==> config.mk <==
export PLATFORM = asap7
export DESIGN_NAME = mux_rr_stream
export DESIGN_NICKNAME = d
export VERILOG_FILES = /design/src/rtl/mux_rr_stream.sv
export SDC_FILE = /design/constraint.sdc
export NUM_CORES = 1
export LEC_CHECK = 0
export ABC_AREA = 1
export BUFFER_PORTS_ARGS = -buffer_cell BUFx2_ASAP7_75t_R
export CAP_MARGIN = 20
export CORE_ASPECT_RATIO = 2
export CORE_MARGIN = 2
export CORE_UTILIZATION = 33
export CORNER = WC
export CTS_CLUSTER_DIAMETER = 5
export CTS_CLUSTER_SIZE = 25
export DETAILED_ROUTE_END_ITERATION = 16
export PLACE_DENSITY_LB_ADDON = 0.1
export RECOVER_POWER = 100
export SLEW_MARGIN = 40
export SYNTH_ARGS = -nofsm -noshare
export SYNTH_HDL_FRONTEND = slang
export SYNTH_SLANG_ARGS = --single-unit
==> constraint.sdc <==
# times in ps, capacitances in fF
create_clock -name clk -period 635 [get_ports clk]
set_input_delay 95.25 -clock clk [delete_from_list [all_inputs] [get_ports clk]]
set_output_delay 95.25 -clock clk [all_outputs]
set_load 5 [all_outputs]
==> src/rtl/mux_rr_stream.sv <==
// Round-robin N_CH:1 valid/ready stream mux with a registered output.
// Define MUX_FORCE_SEL_EN to add the force_en/force_sel manual-select ports.
module mux_rr_stream #(
   parameter int N_CH = 4,
   parameter int W = 2,
   localparam int SEL_W = $clog2(N_CH)
) (
   input  logic              clk,
   input  logic              rst_n,
   input  logic [N_CH*W-1:0] in_data,
   input  logic [N_CH-1:0]   in_valid,
   output logic [N_CH-1:0]   in_ready,
   output logic [W-1:0]      out_data,
   output logic [SEL_W-1:0]  out_ch,
   output logic              out_valid,
`ifdef MUX_FORCE_SEL_EN
   input  logic              force_en,
   input  logic [SEL_W-1:0]  force_sel,
`endif
   input  logic              out_ready
);

   logic [SEL_W-1:0] last_gnt;
   logic [SEL_W-1:0] gnt;
   logic             found;
   logic             load_en;
   logic [N_CH-1:0]  elig;
   logic [W-1:0]     sel_data;

`ifdef MUX_FORCE_SEL_EN
   logic [N_CH-1:0] force_mask;

   // Out-of-range force_sel matches no channel, so nothing is eligible.
   always_comb begin
      force_mask = '0;
      for (int i = 0; i < N_CH; i++) begin
         if (int'(force_sel) == i) force_mask[i] = 1'b1;
      end
   end

   assign elig = force_en ? (in_valid & force_mask) : in_valid;
`else
   assign elig = in_valid;
`endif

   assign load_en = !out_valid | out_ready;

   // Search starts just after the last granted channel and wraps at N_CH-1.
   always_comb begin
      logic [SEL_W-1:0] cand;
      found = 1'b0;
      gnt   = '0;
      cand  = '0;
      for (int k = 1; k <= N_CH; k++) begin
         cand = SEL_W'((int'(last_gnt) + k) % N_CH);
         if (!found && elig[cand]) begin
            found = 1'b1;
            gnt   = cand;
         end
      end
   end

   always_comb begin
      sel_data = '0;
      for (int i = 0; i < N_CH; i++) begin
         if (SEL_W'(i) == gnt) sel_data = in_data[i*W +: W];
      end
   end

   always_comb begin
      in_ready = '0;
      if (rst_n && load_en && found) in_ready[gnt] = 1'b1;
   end

   always_ff @(posedge clk) begin
      if (!rst_n) begin
         out_valid <= 1'b0;
         out_data  <= '0;
         out_ch    <= '0;
         last_gnt  <= SEL_W'(N_CH - 1);
      end else if (load_en) begin
         if (found) begin
            out_valid <= 1'b1;
            out_data  <= sel_data;
            out_ch    <= gnt;
            last_gnt  <= gnt;
         end else begin
            out_valid <= 1'b0;
         end
      end
   end

endmodule

==> asap7_excerpts/config.mk <==
# Some lines of asap7/config.mk
# The design's config.mk overrides what is set with ?=.
export DONT_USE_CELLS          = *x1p*_ASAP7* *xp*_ASAP7*
export DONT_USE_CELLS          += SDF* ICG*
export MIN_ROUTING_LAYER       ?= M2
export MIN_CLK_ROUTING_LAYER   ?= M4
export MAX_ROUTING_LAYER       ?= M7
==> asap7_excerpts/tech.lef <==
# Some lines of asap7/lef/asap7_tech_1x_201209.lef
LAYER M1
  TYPE ROUTING ;
  DIRECTION VERTICAL ;
  PITCH 0.036 ;
  WIDTH 0.018 ;
END M1
LAYER M2
  TYPE ROUTING ;
  DIRECTION HORIZONTAL ;
  WIDTH 0.018 ;
  PITCH 0.045 0.036 ;
END M2
LAYER M3
  TYPE ROUTING ;
  DIRECTION VERTICAL ;
  PITCH 0.036 ;
  WIDTH 0.018 ;
END M3
LAYER M4
  TYPE ROUTING ;
  DIRECTION HORIZONTAL ;
  PITCH 0.048 ;
  WIDTH 0.024 ;
END M4
LAYER M5
  TYPE ROUTING ;
  DIRECTION VERTICAL ;
  PITCH 0.048 ;
  WIDTH 0.024 ;
END M5
LAYER M6
  TYPE ROUTING ;
  DIRECTION HORIZONTAL ;
  PITCH 0.064 ;
  WIDTH 0.032 ;
END M6
LAYER M7
  TYPE ROUTING ;
  DIRECTION VERTICAL ;
  PITCH 0.064 ;
  WIDTH 0.032 ;
  TYPE ROUTING ;
  DIRECTION VERTICAL ;
END M7
# Some lines of asap7/lef/asap7sc7p5t_28_R_1x_220121a.lef
SITE asap7sc7p5t
  CLASS CORE ;
  SIZE 0.054 BY 0.270 ;
END asap7sc7p5t
==> asap7_excerpts/setRC.tcl <==
# Some lines of asap7/setRC.tcl
# Resistance in kohm and capacitance in fF, per um of wire. Final timing uses extracted values instead.
set_layer_rc -layer M2 -resistance 4.62311E-02 -capacitance 1.84542E-01
set_layer_rc -layer M3 -resistance 3.63251E-02 -capacitance 1.53955E-01
set_layer_rc -layer M4 -resistance 2.03083E-02 -capacitance 1.89434E-01
set_layer_rc -layer M5 -resistance 1.93005E-02 -capacitance 1.71593E-01
set_layer_rc -layer M6 -resistance 1.18619E-02 -capacitance 1.76146E-01
set_layer_rc -layer M7 -resistance 1.25311E-02 -capacitance 1.47030E-01
set_wire_rc -signal -resistance 3.23151E-02 -capacitance 1.73323E-01
set_wire_rc -clock -resistance 5.13971E-02 -capacitance 1.44549E-01
==> asap7_excerpts/cells.lib <==
/* Parts of the Liberty data used for synthesis and timing (excerpt, values as in the source).
   Cells: for some kinds of gate, the type with the most total area after synthesis of run 1. It
   also covers part of the worst setup path after layout of run 1. Delay tables are given for some
   arcs of that path. Units and nominal conditions, the same in each file, are given once. Other
   cells, attributes and tables are omitted. */
/* asap7/lib/NLDM/asap7sc7p5t_INVBUF_RVT_SS_nldm_220122.lib.gz */
library (asap7sc7p5t_INVBUF_RVT_SS_nldm_211120) {
  delay_model : table_lookup;
  capacitive_load_unit (1,ff);
  leakage_power_unit : "1pW";
  time_unit : "1ps";
  voltage_unit : "1V";
  input_threshold_pct_fall : 50;
  input_threshold_pct_rise : 50;
  nom_temperature : 100;
  nom_voltage : 0.63;
  output_threshold_pct_fall : 50;
  output_threshold_pct_rise : 50;
  slew_lower_threshold_pct_fall : 10;
  slew_lower_threshold_pct_rise : 10;
  slew_upper_threshold_pct_fall : 90;
  slew_upper_threshold_pct_rise : 90;
  operating_conditions (PVT_0P63V_100C) {
    process : 1;
    temperature : 100;
    voltage : 0.63;
  }
  lu_table_template (delay_template_7x7_x1) {
    variable_1 : input_net_transition;
    variable_2 : total_output_net_capacitance;
  }
  cell (BUFx2_ASAP7_75t_R) {
    area : 0.0729;
    pin (Y) {
      direction : output;
      function : "A";
      timing () {
        related_pin : "A";
        timing_sense : positive_unate;
        timing_type : combinational;
        cell_rise (delay_template_7x7_x1) {
          index_1 ("5, 10, 20, 40, 80, 160, 320");
          index_2 ("1.44, 2.88, 5.76, 11.52, 23.04, 46.08, 92.16");
          values ( \
            "24.4071, 29.7048, 39.3654, 58.0474, 95.0163, 168.819, 316.285", \
            "26.3042, 31.6256, 41.1868, 59.9505, 96.839, 170.67, 318.201", \
            "29.897, 35.1704, 44.8399, 63.53, 100.531, 174.337, 321.807", \
            "36.702, 41.9959, 51.6744, 70.2806, 107.291, 181.112, 328.579", \
            "46.8935, 52.3365, 62.1418, 80.8792, 117.768, 191.583, 339.081", \
            "60.9308, 66.7068, 76.5867, 95.437, 132.318, 205.994, 353.48", \
            "79.8397, 86.3696, 96.8407, 115.442, 152.355, 226.391, 373.977" \
          );
        }
      }
    }
    pin (A) {
      direction : input;
      capacitance : 0.5065;
    }
  }
}
/* asap7/lib/NLDM/asap7sc7p5t_OA_RVT_SS_nldm_211120.lib.gz */
library (asap7sc7p5t_OA_RVT_SS_nldm_211120) {
  cell (OAI21x1_ASAP7_75t_R) {
    area : 0.11664;
    leakage_power () {
      value : 1909.21;
    }
    pin (Y) {
      direction : output;
      function : "(!A1 * !A2) + (!B)";
    }
    pin (A1) {
      direction : input;
      capacitance : 1.02824;
    }
    pin (A2) {
      direction : input;
      capacitance : 0.874367;
    }
    pin (B) {
      direction : input;
      capacitance : 1.16756;
    }
  }
}
/* asap7/lib/NLDM/asap7sc7p5t_SEQ_RVT_SS_nldm_220123.lib */
library (asap7sc7p5t_SEQ_RVT_SS_nldm_220123) {
  cell (DFFHQNx1_ASAP7_75t_R) {
    area : 0.2916;
    leakage_power () {
      value : 3148.24;
    }
    pin (QN) {
      direction : output;
      function : "IQN";
    }
    pin (CLK) {
      direction : input;
      capacitance : 0.446638;
    }
    pin (D) {
      direction : input;
      capacitance : 0.524726;
    }
    ff (IQN,IQNN) {
      clocked_on : "CLK";
      next_state : "!D";
    }
  }
}
/* asap7/lib/NLDM/asap7sc7p5t_SIMPLE_RVT_SS_nldm_211120.lib.gz */
library (asap7sc7p5t_SIMPLE_RVT_SS_nldm_211120) {
  lu_table_template (delay_template_7x7_x1) {
    variable_1 : input_net_transition;
    variable_2 : total_output_net_capacitance;
  }
  cell (NOR2x1_ASAP7_75t_R) {
    area : 0.08748;
    leakage_power () {
      value : 1352.53;
    }
    pin (Y) {
      direction : output;
      function : "(!A * !B)";
      timing () {
        related_pin : "A";
        timing_sense : negative_unate;
        timing_type : combinational;
        cell_rise (delay_template_7x7_x1) {
          index_1 ("5, 10, 20, 40, 80, 160, 320");
          index_2 ("0.72, 1.44, 2.88, 5.76, 11.52, 23.04, 46.08");
          values ( \
            "13.9447, 18.5948, 27.7935, 46.1048, 82.6606, 155.765, 301.882", \
            "15.5768, 20.2614, 29.4979, 47.8339, 84.4189, 157.523, 303.64", \
            "18.4022, 23.1218, 32.4145, 50.7577, 87.365, 160.451, 306.575", \
            "22.2957, 27.9085, 37.6717, 56.067, 92.5607, 165.852, 312.005", \
            "26.8562, 33.9783, 45.6601, 66.0198, 102.768, 176.001, 321.897", \
            "31.4828, 40.9986, 56.349, 81.5461, 122.905, 196.282, 341.894", \
            "34.6355, 47.5962, 68.7047, 101.421, 152.659, 235.855, 382.04" \
          );
        }
      }
    }
    pin (A) {
      direction : input;
      capacitance : 0.940205;
    }
    pin (B) {
      direction : input;
      capacitance : 0.955654;
    }
  }
}
; Cells and area after synthesis of run 1, for the excerpt's cell types
[synth_cell_usage]
columns = lib_cell, n, total_area_um2
row1 = DFFHQNx1, 7, 2.041
row2 = NOR2x1, 23, 2.012
row3 = OAI21x1, 14, 1.633
row4 = BUFx2, 1, 0.073
row5 = types not in the excerpt (17), 76, 7.071
row6 = total, 121, 12.830

; Worst setup path after layout of run 1, arc by arc
; With extracted wires. A load is pins plus wire; the timer also models wire resistance, so a delay can differ from the table's value at that load.
[layout_launch]
kind = register to output
launch_clock_arrival_ps = 53.7
[layout_path_arcs]
columns = lib_cell, pins, edges, input_wire_delay_ps, input_slew_ps, fanout, load_fF, arc_delay_ps, out_arrival_ps
row1 = DFFHQNx1, CLK->QN, rise->rise, 0.0, 23.0, 2, 1.88, 86.8, 140.5
row2 = BUFx2, A->Y, rise->rise, 0.1, 45.4, 7, 7.31, 57.9, 198.5
row3 = NOR2x1, A->Y, rise->fall, 0.6, 59.6, 2, 2.08, 37.4, 236.5
row4 = NOR2x1, A->Y, fall->rise, 0.1, 38.3, 1, 1.83, 30.1, 266.7
row5 = NAND2x2, A->Y, rise->fall, 0.1, 35.7, 2, 3.05, 21.6, 288.4
row6 = NAND2x2, B->Y, fall->rise, 0.3, 22.3, 3, 3.01, 23.7, 312.4
row7 = NOR2x1, B->Y, rise->fall, 0.1, 35.2, 2, 2.14, 28.0, 340.5
row8 = NOR2x1, A->Y, fall->rise, 0.2, 39.5, 1, 2.00, 31.5, 372.1
row9 = NOR2x2, B->Y, rise->fall, 0.2, 38.5, 7, 6.11, 34.2, 406.5
row10 = NOR2x1, A->Y, fall->rise, 0.5, 41.3, 2, 1.60, 29.1, 436.1
row11 = AND3x1, A->Y, rise->rise, 0.1, 34.9, 1, 0.58, 39.6, 475.8
row12 = BUFx2, A->Y, rise->rise, 0.0, 20.2, 1, 5.17, 42.6, 518.4
[layout_path_end]
arrival_ps = 519.1
required_ps = 539.8
slack_ps = 20.7

==> results of run 1 <==
repair_timing:
action | in CTS | in global routing
setup endpoints to repair | 1 | 4
resized for setup | 2 | 5
pin swaps | 0 | 2
cloned | 0 | 1
setup buffers | 0 | 1
hold buffers | 0 | 0
worst paths after layout:
check | startpoint | endpoint | cells past startpoint
hold / removal | in_data[0] | out_data[0]$_SDFFE_PN0P_ | 3
setup reg to reg | last_gnt[0]$_SDFFE_PN1P_ | out_data[1]$_SDFFE_PN0P_ | 10
setup / recovery | last_gnt[0]$_SDFFE_PN1P_ | in_ready[0] | 11
hold reg to reg | out_data[0]$_SDFFE_PN0P_ | out_data[0]$_SDFFE_PN0P_ | 2
cell usage in the layout, fill, tap and decap left out:
master and instances:
BUFx2 28, NOR2x1 22, INVx1 19, OAI21x1 14, NAND2x1 11, NAND2x2 7, AOI21x1 7, AO21x1 7
DFFHQNx1 7, AND3x1 5, NOR3x1 4, INVx2 3, NOR2x2 3, AND4x1 2, AND2x2 2, INVx3 1
XOR2x2 1, XNOR2x2 1, AND2x4 1, OR3x1 1, OA21x2 1, BUFx6f 1, BUFx3 1
registers in the layout, indices dropped and copies added, names as in the netlist:
name       flops
out_ch         2
last_gnt       2
out_data       2
out_valid      1
cells by family (layout without fill, tap and decap cells):
| kind of cell | count (synthesis) | in the layout |
|---|---|---|
| AO/OA/AOI/OAI | 29 | 29 |
| AND/OR/NAND/NOR | 58 | 58 |
| XOR/XNOR | 2 | 2 |
| buffers and inverters | 25 | 53 |
| flip-flops | 7 | 7 |
report_power, final:
| group | leakage [nW] | switching [mW] | internal [mW] |
|---|---|---|---|
| combinational | 141 | 0.0756 | 0.0439 |
| sequential | 20.8 | 0.00325 | 0.0171 |
| clock | 3.77 | 0.00385 | 0.00493 |
layer usage:
layer / vias to the layer above / global-route usage, % / wire (um)
M7: - / 0 / 0
M6: 0 / 0 / 0
M1: 436 / - / -
M4: 15 / 1.13 / 18
M5: 0 / 2.05 / 17
M2: 479 / 6.25 / 105
M3: 36 / 5.90 / 120
worst reg2reg max path, delay by kind of cell, from the launching register on:
kind	cells	stage delay, ps
AO/OA/AOI/OAI	3	80
buffers and inverters	2	133
flip-flops	1	87
AND/OR/NAND/NOR	5	200
final cells by class:
type / count / area (sq um)
Clock buffer: 4 / 0.292
Fill cell: 224 / 20.5
Inverter: 23 / 1.08
Multi-Input combinational cell: 89 / 9.52
Sequential cell: 7 / 2.04
Tap cell: 64 / 1.87
Timing Repair Buffer: 26 / 1.98
stage by stage:
| step | setup TNS, ps | power [mW] | hold slack, ps | cell area [sq um] |
|---|---|---|---|---|
| after CTS | 0 | 0.147 | 74.9 | 16.5 |
| after global placement | 0 | 0.139 | 100 | 16.1 |
| after global routing | -0.654 | 0.157 | 72.9 | 16.8 |
| after detailed placement | 0 | 0.138 | 103 | 16.1 |
| final | 0 | 0.149 | 75.7 | 16.8 |
| after floorplan | 0 | 0.125 | 95.1 | 12.8 |
==> results.txt, run 1 <==
crit start category = register
Slowest cell on crit path = DFFHQNx1
type of the worst min-delay path = input port to register
Post-synth top cells = NOR2x1 (23), INVx1 (20), OAI21x1 (14), NAND2x1 (12)
cell accounting for the most synthesized area = DFFHQNx1
synth top area cells = DFFHQNx1 (16%), NOR2x1 (16%), OAI21x1 (13%)
Root Driver = BUFx2
antenna cell count = 0
first-pass GRT wire length = 430 um
Std-Cell Rows = 32
WL/cell = 1.23 um
outcome = complete, no violations
top-count cell post-synth = NOR2x1
CTS tree = done
critical path data arrival time = 519 ps
Reg clk slew, reported paths = 25 ps
#FFs+latches synth = 7
share of the synthesized area in the top cell type = 15.9%
final core utilization = 45.0%
VDD IR-drop max = 2.33 mV
XOR/XNOR Fraction of Synth Area = 2.50%
Slew headroom = 58.3%
final RePlAce weighted congestion = 0.526
complex-gate fraction of the synthesized area = 24.7%
vias = 966
Placement Setup Slack = 57.7 ps
Ys Warns = 1
ys flop type = DFFHQNx1
core box area = 37.3 sq um
clock buffer depth = 2
routed vias/inst = 4.54
area share of and/or/nand/nor cells after synthesis = 46.1%
Post-Syn Instances = 121
final setup margin = 20.7 ps
Max Freq = 1630 MHz
Die Span Y = 12.8 um
I/O pin count = 24
total global-route track usage = 3.13%
Distinct cells, synth = 21
share of layout cells above drive strength 1 = 33.6%
Starting Density = 34.4%
die area = 108 sq um
Crit. End Element = primary output
post-synthesis sequential area ratio = 15.9%
global route overflow = 0
Max stage delay on crit path = 87 ps
crit-path cells = BUFx2, NOR2x1, NOR2x1, NAND2x2, NAND2x2, NOR2x1, NOR2x1, NOR2x2, NOR2x1, AND3x1, BUFx2
Post-Place Cells = 207
drt first pass iters = 2
Final Net Count = 165
Setup-failing EPs final = 0
FFs w/ async S/R, synth = 0%
worst skew pair latency = 54 ps
# port buffers = 23
TritonCTS buffer count = 3
Reg2Reg Setup Slack = 116 ps
power per standard cell area = 8870 nW/um^2
synthesized area per cell = 0.106 sq um
Max-Cap Viols = 0
P&R area growth vs syn = 30.8%
fin crit share = 96.7%
Layout Cells excl Fill = 213
H-tree levels = 1
WS Path Type = register to primary output
Top cell by count, worst path = NOR2x1
final hold vios = 0
skew final = 1.73 ps
Chip Width = 8.41 um
Worst Tran Pin Value = 133 ps
Routed Antenna Nets = 0
final WL = 262 um
number of clock sinks = 7
crit-path max FO = 7
number of DRC markers in iteration 0 = 4
minimum clock period = 614 ps
DRC viols = 0
Adder-Cell Fraction of Synth Area = 0%
largest family of logic cells by synthesized area = simple AND/OR/NAND/NOR gates
Final Max Tran Viols = 0
largest net degree at the start of global routing = 15
Synth Net Count = 136
critical path's top delay family = simple AND/OR/NAND/NOR gates
CP required = 540 ps
post-DP HPWL = 227 um
Lkg Pwr = 166 nW
CP bufs+invs = 2
Post-Syn Area = 12.8 sq um
vias in the first global route = 958
(Power assumes the default switching activity.)
==> inputs of run 2 (changes only) <==
Settings changed: BUFFER_PORTS_ARGS -buffer_cell BUFx2_ASAP7_75t_R to unset, DONT_BUFFER_PORTS set to 1.
==> results.txt, run 2 (synthesis results as in run 1) <==
first-pass GRT wire length = 389 um
H-tree levels = 1
commonest non-fill, non-tap cell in the layout = NOR2x1
core box area = 37.3 sq um
commonest cells after routing, fill and taps aside = NOR2x1 (23), INVx1 (20), OAI21x1 (14)
Root Driver = BUFx2
CTS tree = done
WS Path Type = register to primary output
Psw = 0.0802 mW
minimum clock period = 617 ps
Routed Antenna Nets = 0
clock buffer depth = 2
switching share of power = 55.8%
Max Freq = 1620 MHz
Clock power frac = 9.3%
Std-Cell Rows = 32
skew final = 3.96 ps
number of DRC markers in iteration 0 = 27
setup bufs post-CTS = 0
final hold vios = 0
Die Span Y = 12.8 um
final setup margin = 18.0 ps
register area = 2.04 sq um
DRC viols = 0
Hold Startpoint = rst_n
Gate power share = 76.8%
Crit. End Element = primary output
Worst R2R Start = last_gnt[0]$_SDFFE_PN1P_
post-DP HPWL = 222 um
accumulated negative setup slack = 0 ps
Internal Power = 0.0635 mW
critical path data arrival time = 522 ps
biggest regs = last_gnt: 2 flops, out_ch: 2 flops, out_data: 2 flops
Fill cells = 204
number of clock sinks = 7
Hold-fix buffers, CTS = 0
routed vias/inst = 4.68
type of the worst min-delay path = input port to register
fin crit share = 97.2%
worst skew pair latency = 57 ps
Setup-failing EPs final = 0
Reg clk slew, reported paths = 28 ps
I/O pin count = 24
P&R area growth vs syn = 16.5%
crit start category = register
total global-route track usage = 2.89%
Starting Density = 34.4%
VDD IR-drop max = 2.21 mV
WL/cell = 1.32 um
drt first pass iters = 2
Final Net Count = 140
outcome = complete, no violations
# port buffers = 0
power per standard cell area = 9630 nW/um^2
Reg power frac = 13.9%
CP required = 540 ps
largest net degree at the start of global routing = 15
final RePlAce weighted congestion = 0.495
vias in the first global route = 844
Chip Width = 8.41 um
Placement Setup Slack = 68.8 ps
Multi-input gate area = 9.43 sq um
global route overflow = 0
final WL = 249 um
Max-Cap Viols = 0
vias = 880
antenna cell count = 0
Lkg Pwr = 137 nW
Final Max Tran Viols = 0
crit-path max FO = 14
RSZ-0062 raised after global routing = no
share of layout cells above drive strength 1 = 19.4%
Slew headroom = 58.6%
CP Launch Point = last_gnt[0]$_SDFFE_PN1P_
Worst Tran Pin Value = 133 ps
TritonCTS buffer count = 3
die area = 108 sq um
==> run 2: power by group through the flow <==
stage | Combinational (mW) | Sequential (mW) | Clock, mW
after detailed placement | 0.111 | 0.0204 | 0
after global routing | 0.117 | 0.0202 | 0.0141
after global placement | 0.112 | 0.0203 | 0
after CTS | 0.111 | 0.0200 | 0.0135
final | 0.111 | 0.0201 | 0.0133
after floorplan | 0.104 | 0.0212 | 0
==> run 2: through the flow <==
step	instances	hold slack, ps	utilization (%)	total power [mW]	area [sq um]
6_report	188	36.3	40.0	0.144	14.9
2_1_floorplan	121	95.1	-	0.125	12.8
3_5_place_dp	184	101	38.7	0.131	14.4
4_1_cts	188	34.0	39.8	0.145	14.9
5_1_grt	188	30.8	40.0	0.151	14.9
3_3_place_gp	184	99.8	38.7	0.132	14.4
==> run 2: cell type report <==
cell class | instances | share of cell area (%)
clock buffers | 4 | 2.83
inverters | 23 | 7.12
multi-input cells | 89 | 63.1
flip-flops and latches | 7 | 13.7
well taps | 64 | 12.5
repair buffers | 1 | 0.780
==> run 2: final timing paths <==
path	end	slack, ps	cells past startpoint
min reg2reg	out_data[0]$_SDFFE_PN0P_	104	2
max	in_ready[0]	18	11
max reg2reg	out_data[1]$_SDFFE_PN0P_	113	11
min	out_valid$_SDFFE_PN0P_	36	1
==> run 2: routing by layer <==
metal | wire length, um | vias to the layer above | share of wire (%) | global-route usage (%)
M1 | - | 386 | - | -
M2 | 84 | 441 | 34 | 5.17
M3 | 121 | 39 | 49 | 5.65
M4 | 28 | 14 | 11 | 1.56
M5 | 15 | 0 | 6.0 | 1.79
M6 | 0 | 0 | 0 | 0
M7 | 0 | - | 0 | 0
==> run 2: what timing repair did <==
action,CTS,global route
endpoints found under the hold margin,0,0
endpoints found under the setup margin,0,3
resized for setup,0,5
==> run 2: worst max-delay path, cell delays in order, from the launching register on <==
cell and delay (ps):
DFFHQNx1 79, BUFx4f 52, NAND2x1 41, INVx1 29, NOR2x1 27, NAND2x2 22, NAND2x2 23, NOR2x1 28
NOR2x1 31, NOR2x2 35, NOR2x1 29, AND3x2 63
==> inputs of run 3 (changes only) <==
Settings changed: CORE_MARGIN 2 to 0.5, SETUP_SLACK_MARGIN set to 40.0.
==> results.txt, run 3 (synthesis results as in run 1) <==
outcome = complete, no violations
DRC viols = 0
vias in the first global route = 897
drt first pass iters = 2
global route overflow = 0
TritonCTS buffer count = 3
crit start category = register
share of layout cells above drive strength 1 = 27.1%
WL/cell = 1.18 um
P&R area growth vs syn = 23.2%
fin crit share = 92.9%
Setup-failing EPs final = 0
vias = 939
# port buffers = 0
VDD IR-drop max = 2.22 mV
antenna cell count = 0
Max Freq = 1700 MHz
total global-route track usage = 5.67%
M2 WL = 85 um
WS Path Type = register to primary output
minimum clock period = 590 ps
Final Max Tran Viols = 0
WL M3 = 115 um
commonest cells after routing, fill and taps aside = NOR2x1 (21), INVx1 (20), OAI21x1 (14)
accumulated negative setup slack = 0 ps
register area = 2.04 sq um
Reg clk slew, reported paths = 23 ps
Std-Cell Rows = 32
Power Total = 0.157 mW
Fill cells = 231
power per standard cell area = 9920 nW/um^2
Lkg Pwr = 150 nW
final RePlAce weighted congestion = 0.502
final hold vios = 0
CTS tree = done
post-DP HPWL = 190 um
H-tree levels = 1
core box area = 37.3 sq um
hold_ws = 39.8 ps
clock buffer depth = 2
Worst Tran Pin Value = 140 ps
die area = 53.1 sq um
Crit. End Element = primary output
Slew headroom = 56.4%
type of the worst min-delay path = input port to register
CP required = 540 ps
Die Span Y = 9.82 um
WL M4 = 17 um
Routed Antenna Nets = 0
crit-path max FO = 12
critical path data arrival time = 495 ps
Chip Width = 5.41 um
skew final = 2.18 ps
largest net degree at the start of global routing = 15
RSZ-0062 raised after global routing = no
commonest non-fill, non-tap cell in the layout = NOR2x1
Root Driver = BUFx2
worst skew pair latency = 54 ps
Starting Density = 34.4%
Max-Cap Viols = 0
number of DRC markers in iteration 0 = 1
Top cell by count, worst path = NOR2x1
Final Net Count = 149
Slowest cell on crit path = AND4x1
biggest regs = last_gnt: 2 flops, out_ch: 2 flops, out_data: 2 flops
I/O pin count = 24
first-pass GRT wire length = 382 um
Multi-input gate area = 9.71 sq um
number of clock sinks = 7
Reg2Reg Setup Slack = 112 ps
crit-path cells = BUFx6f, NAND2x1, INVx1, NOR2x1, NAND2x1, NOR2x1, NOR2x1, AND4x1
Max stage delay on crit path = 95 ps
routed vias/inst = 4.77
final WL = 232 um
Hold-fix buffers, CTS = 0
## run 3: path summary, 6_finish.rpt
path / from / end / depth (start not counted)
hold / removal: rst_n / out_valid$_SDFFE_PN0P_ / 1
setup / recovery: last_gnt[0]$_SDFFE_PN1P_ / in_ready[2] / 8
setup reg to reg: last_gnt[0]$_SDFFE_PN1P_ / out_data[1]$_SDFFE_PN0P_ / 11
hold reg to reg: out_data[0]$_SDFFE_PN0P_ / out_data[0]$_SDFFE_PN0P_ / 2
## run 3: per-stage QoR
stage	setup WS, ps	instances	instance area, sq um	utilization [%]
6_report	45.0	197	15.8	42.3
5_1_grt	21.9	197	15.8	42.3
4_1_cts	41.4	190	15.2	40.6
3_5_place_dp	68.4	185	14.5	38.9
3_3_place_gp	71.3	185	14.5	38.9
2_1_floorplan	92.9	121	12.8	-
## run 3: repair_timing
action,4_1_cts,5_1_grt
gates resized for setup,8,8
setup buffers,1,6
pin swaps,1,6
gates cloned,0,1
setup endpoints to repair,4,4
## run 3: routing by layer
layer  global-route usage, %  part of all wire (%)  vias to the layer above
M1                         -                     -                      404
M2                      12.3                    37                      478
M3                      10.9                    50                       41
M4                      1.33                   7.3                       16
M5                      3.12                   5.2                        0
M6                         0                     0                        0
M7                         0                     0                        -
## run 3: final cells by class
class	instances	share of cell area, %
multi-input combinational	89	61.4
sequential	7	12.9
tap	64	11.8
inverter	23	6.73
timing repair buffer	10	5.26
clock buffer	4	1.85
## run 3: worst max-delay path: cells and delay by family (launching register included)
| family | cells | cell delay [ps] |
|---|---|---|
| simple gates | 6 | 281 |
| flops | 1 | 89 |
| buf+inv | 2 | 68 |
## run 3: power by group
| group | leakage, nW | total (mW) | internal (mW) | switching, mW |
|---|---|---|---|---|
| combinational | 125 | 0.129 | 0.0494 | 0.0792 |
| sequential | 20.8 | 0.0192 | 0.0171 | 0.00201 |
| clock | 3.77 | 0.00880 | 0.00493 | 0.00387 |
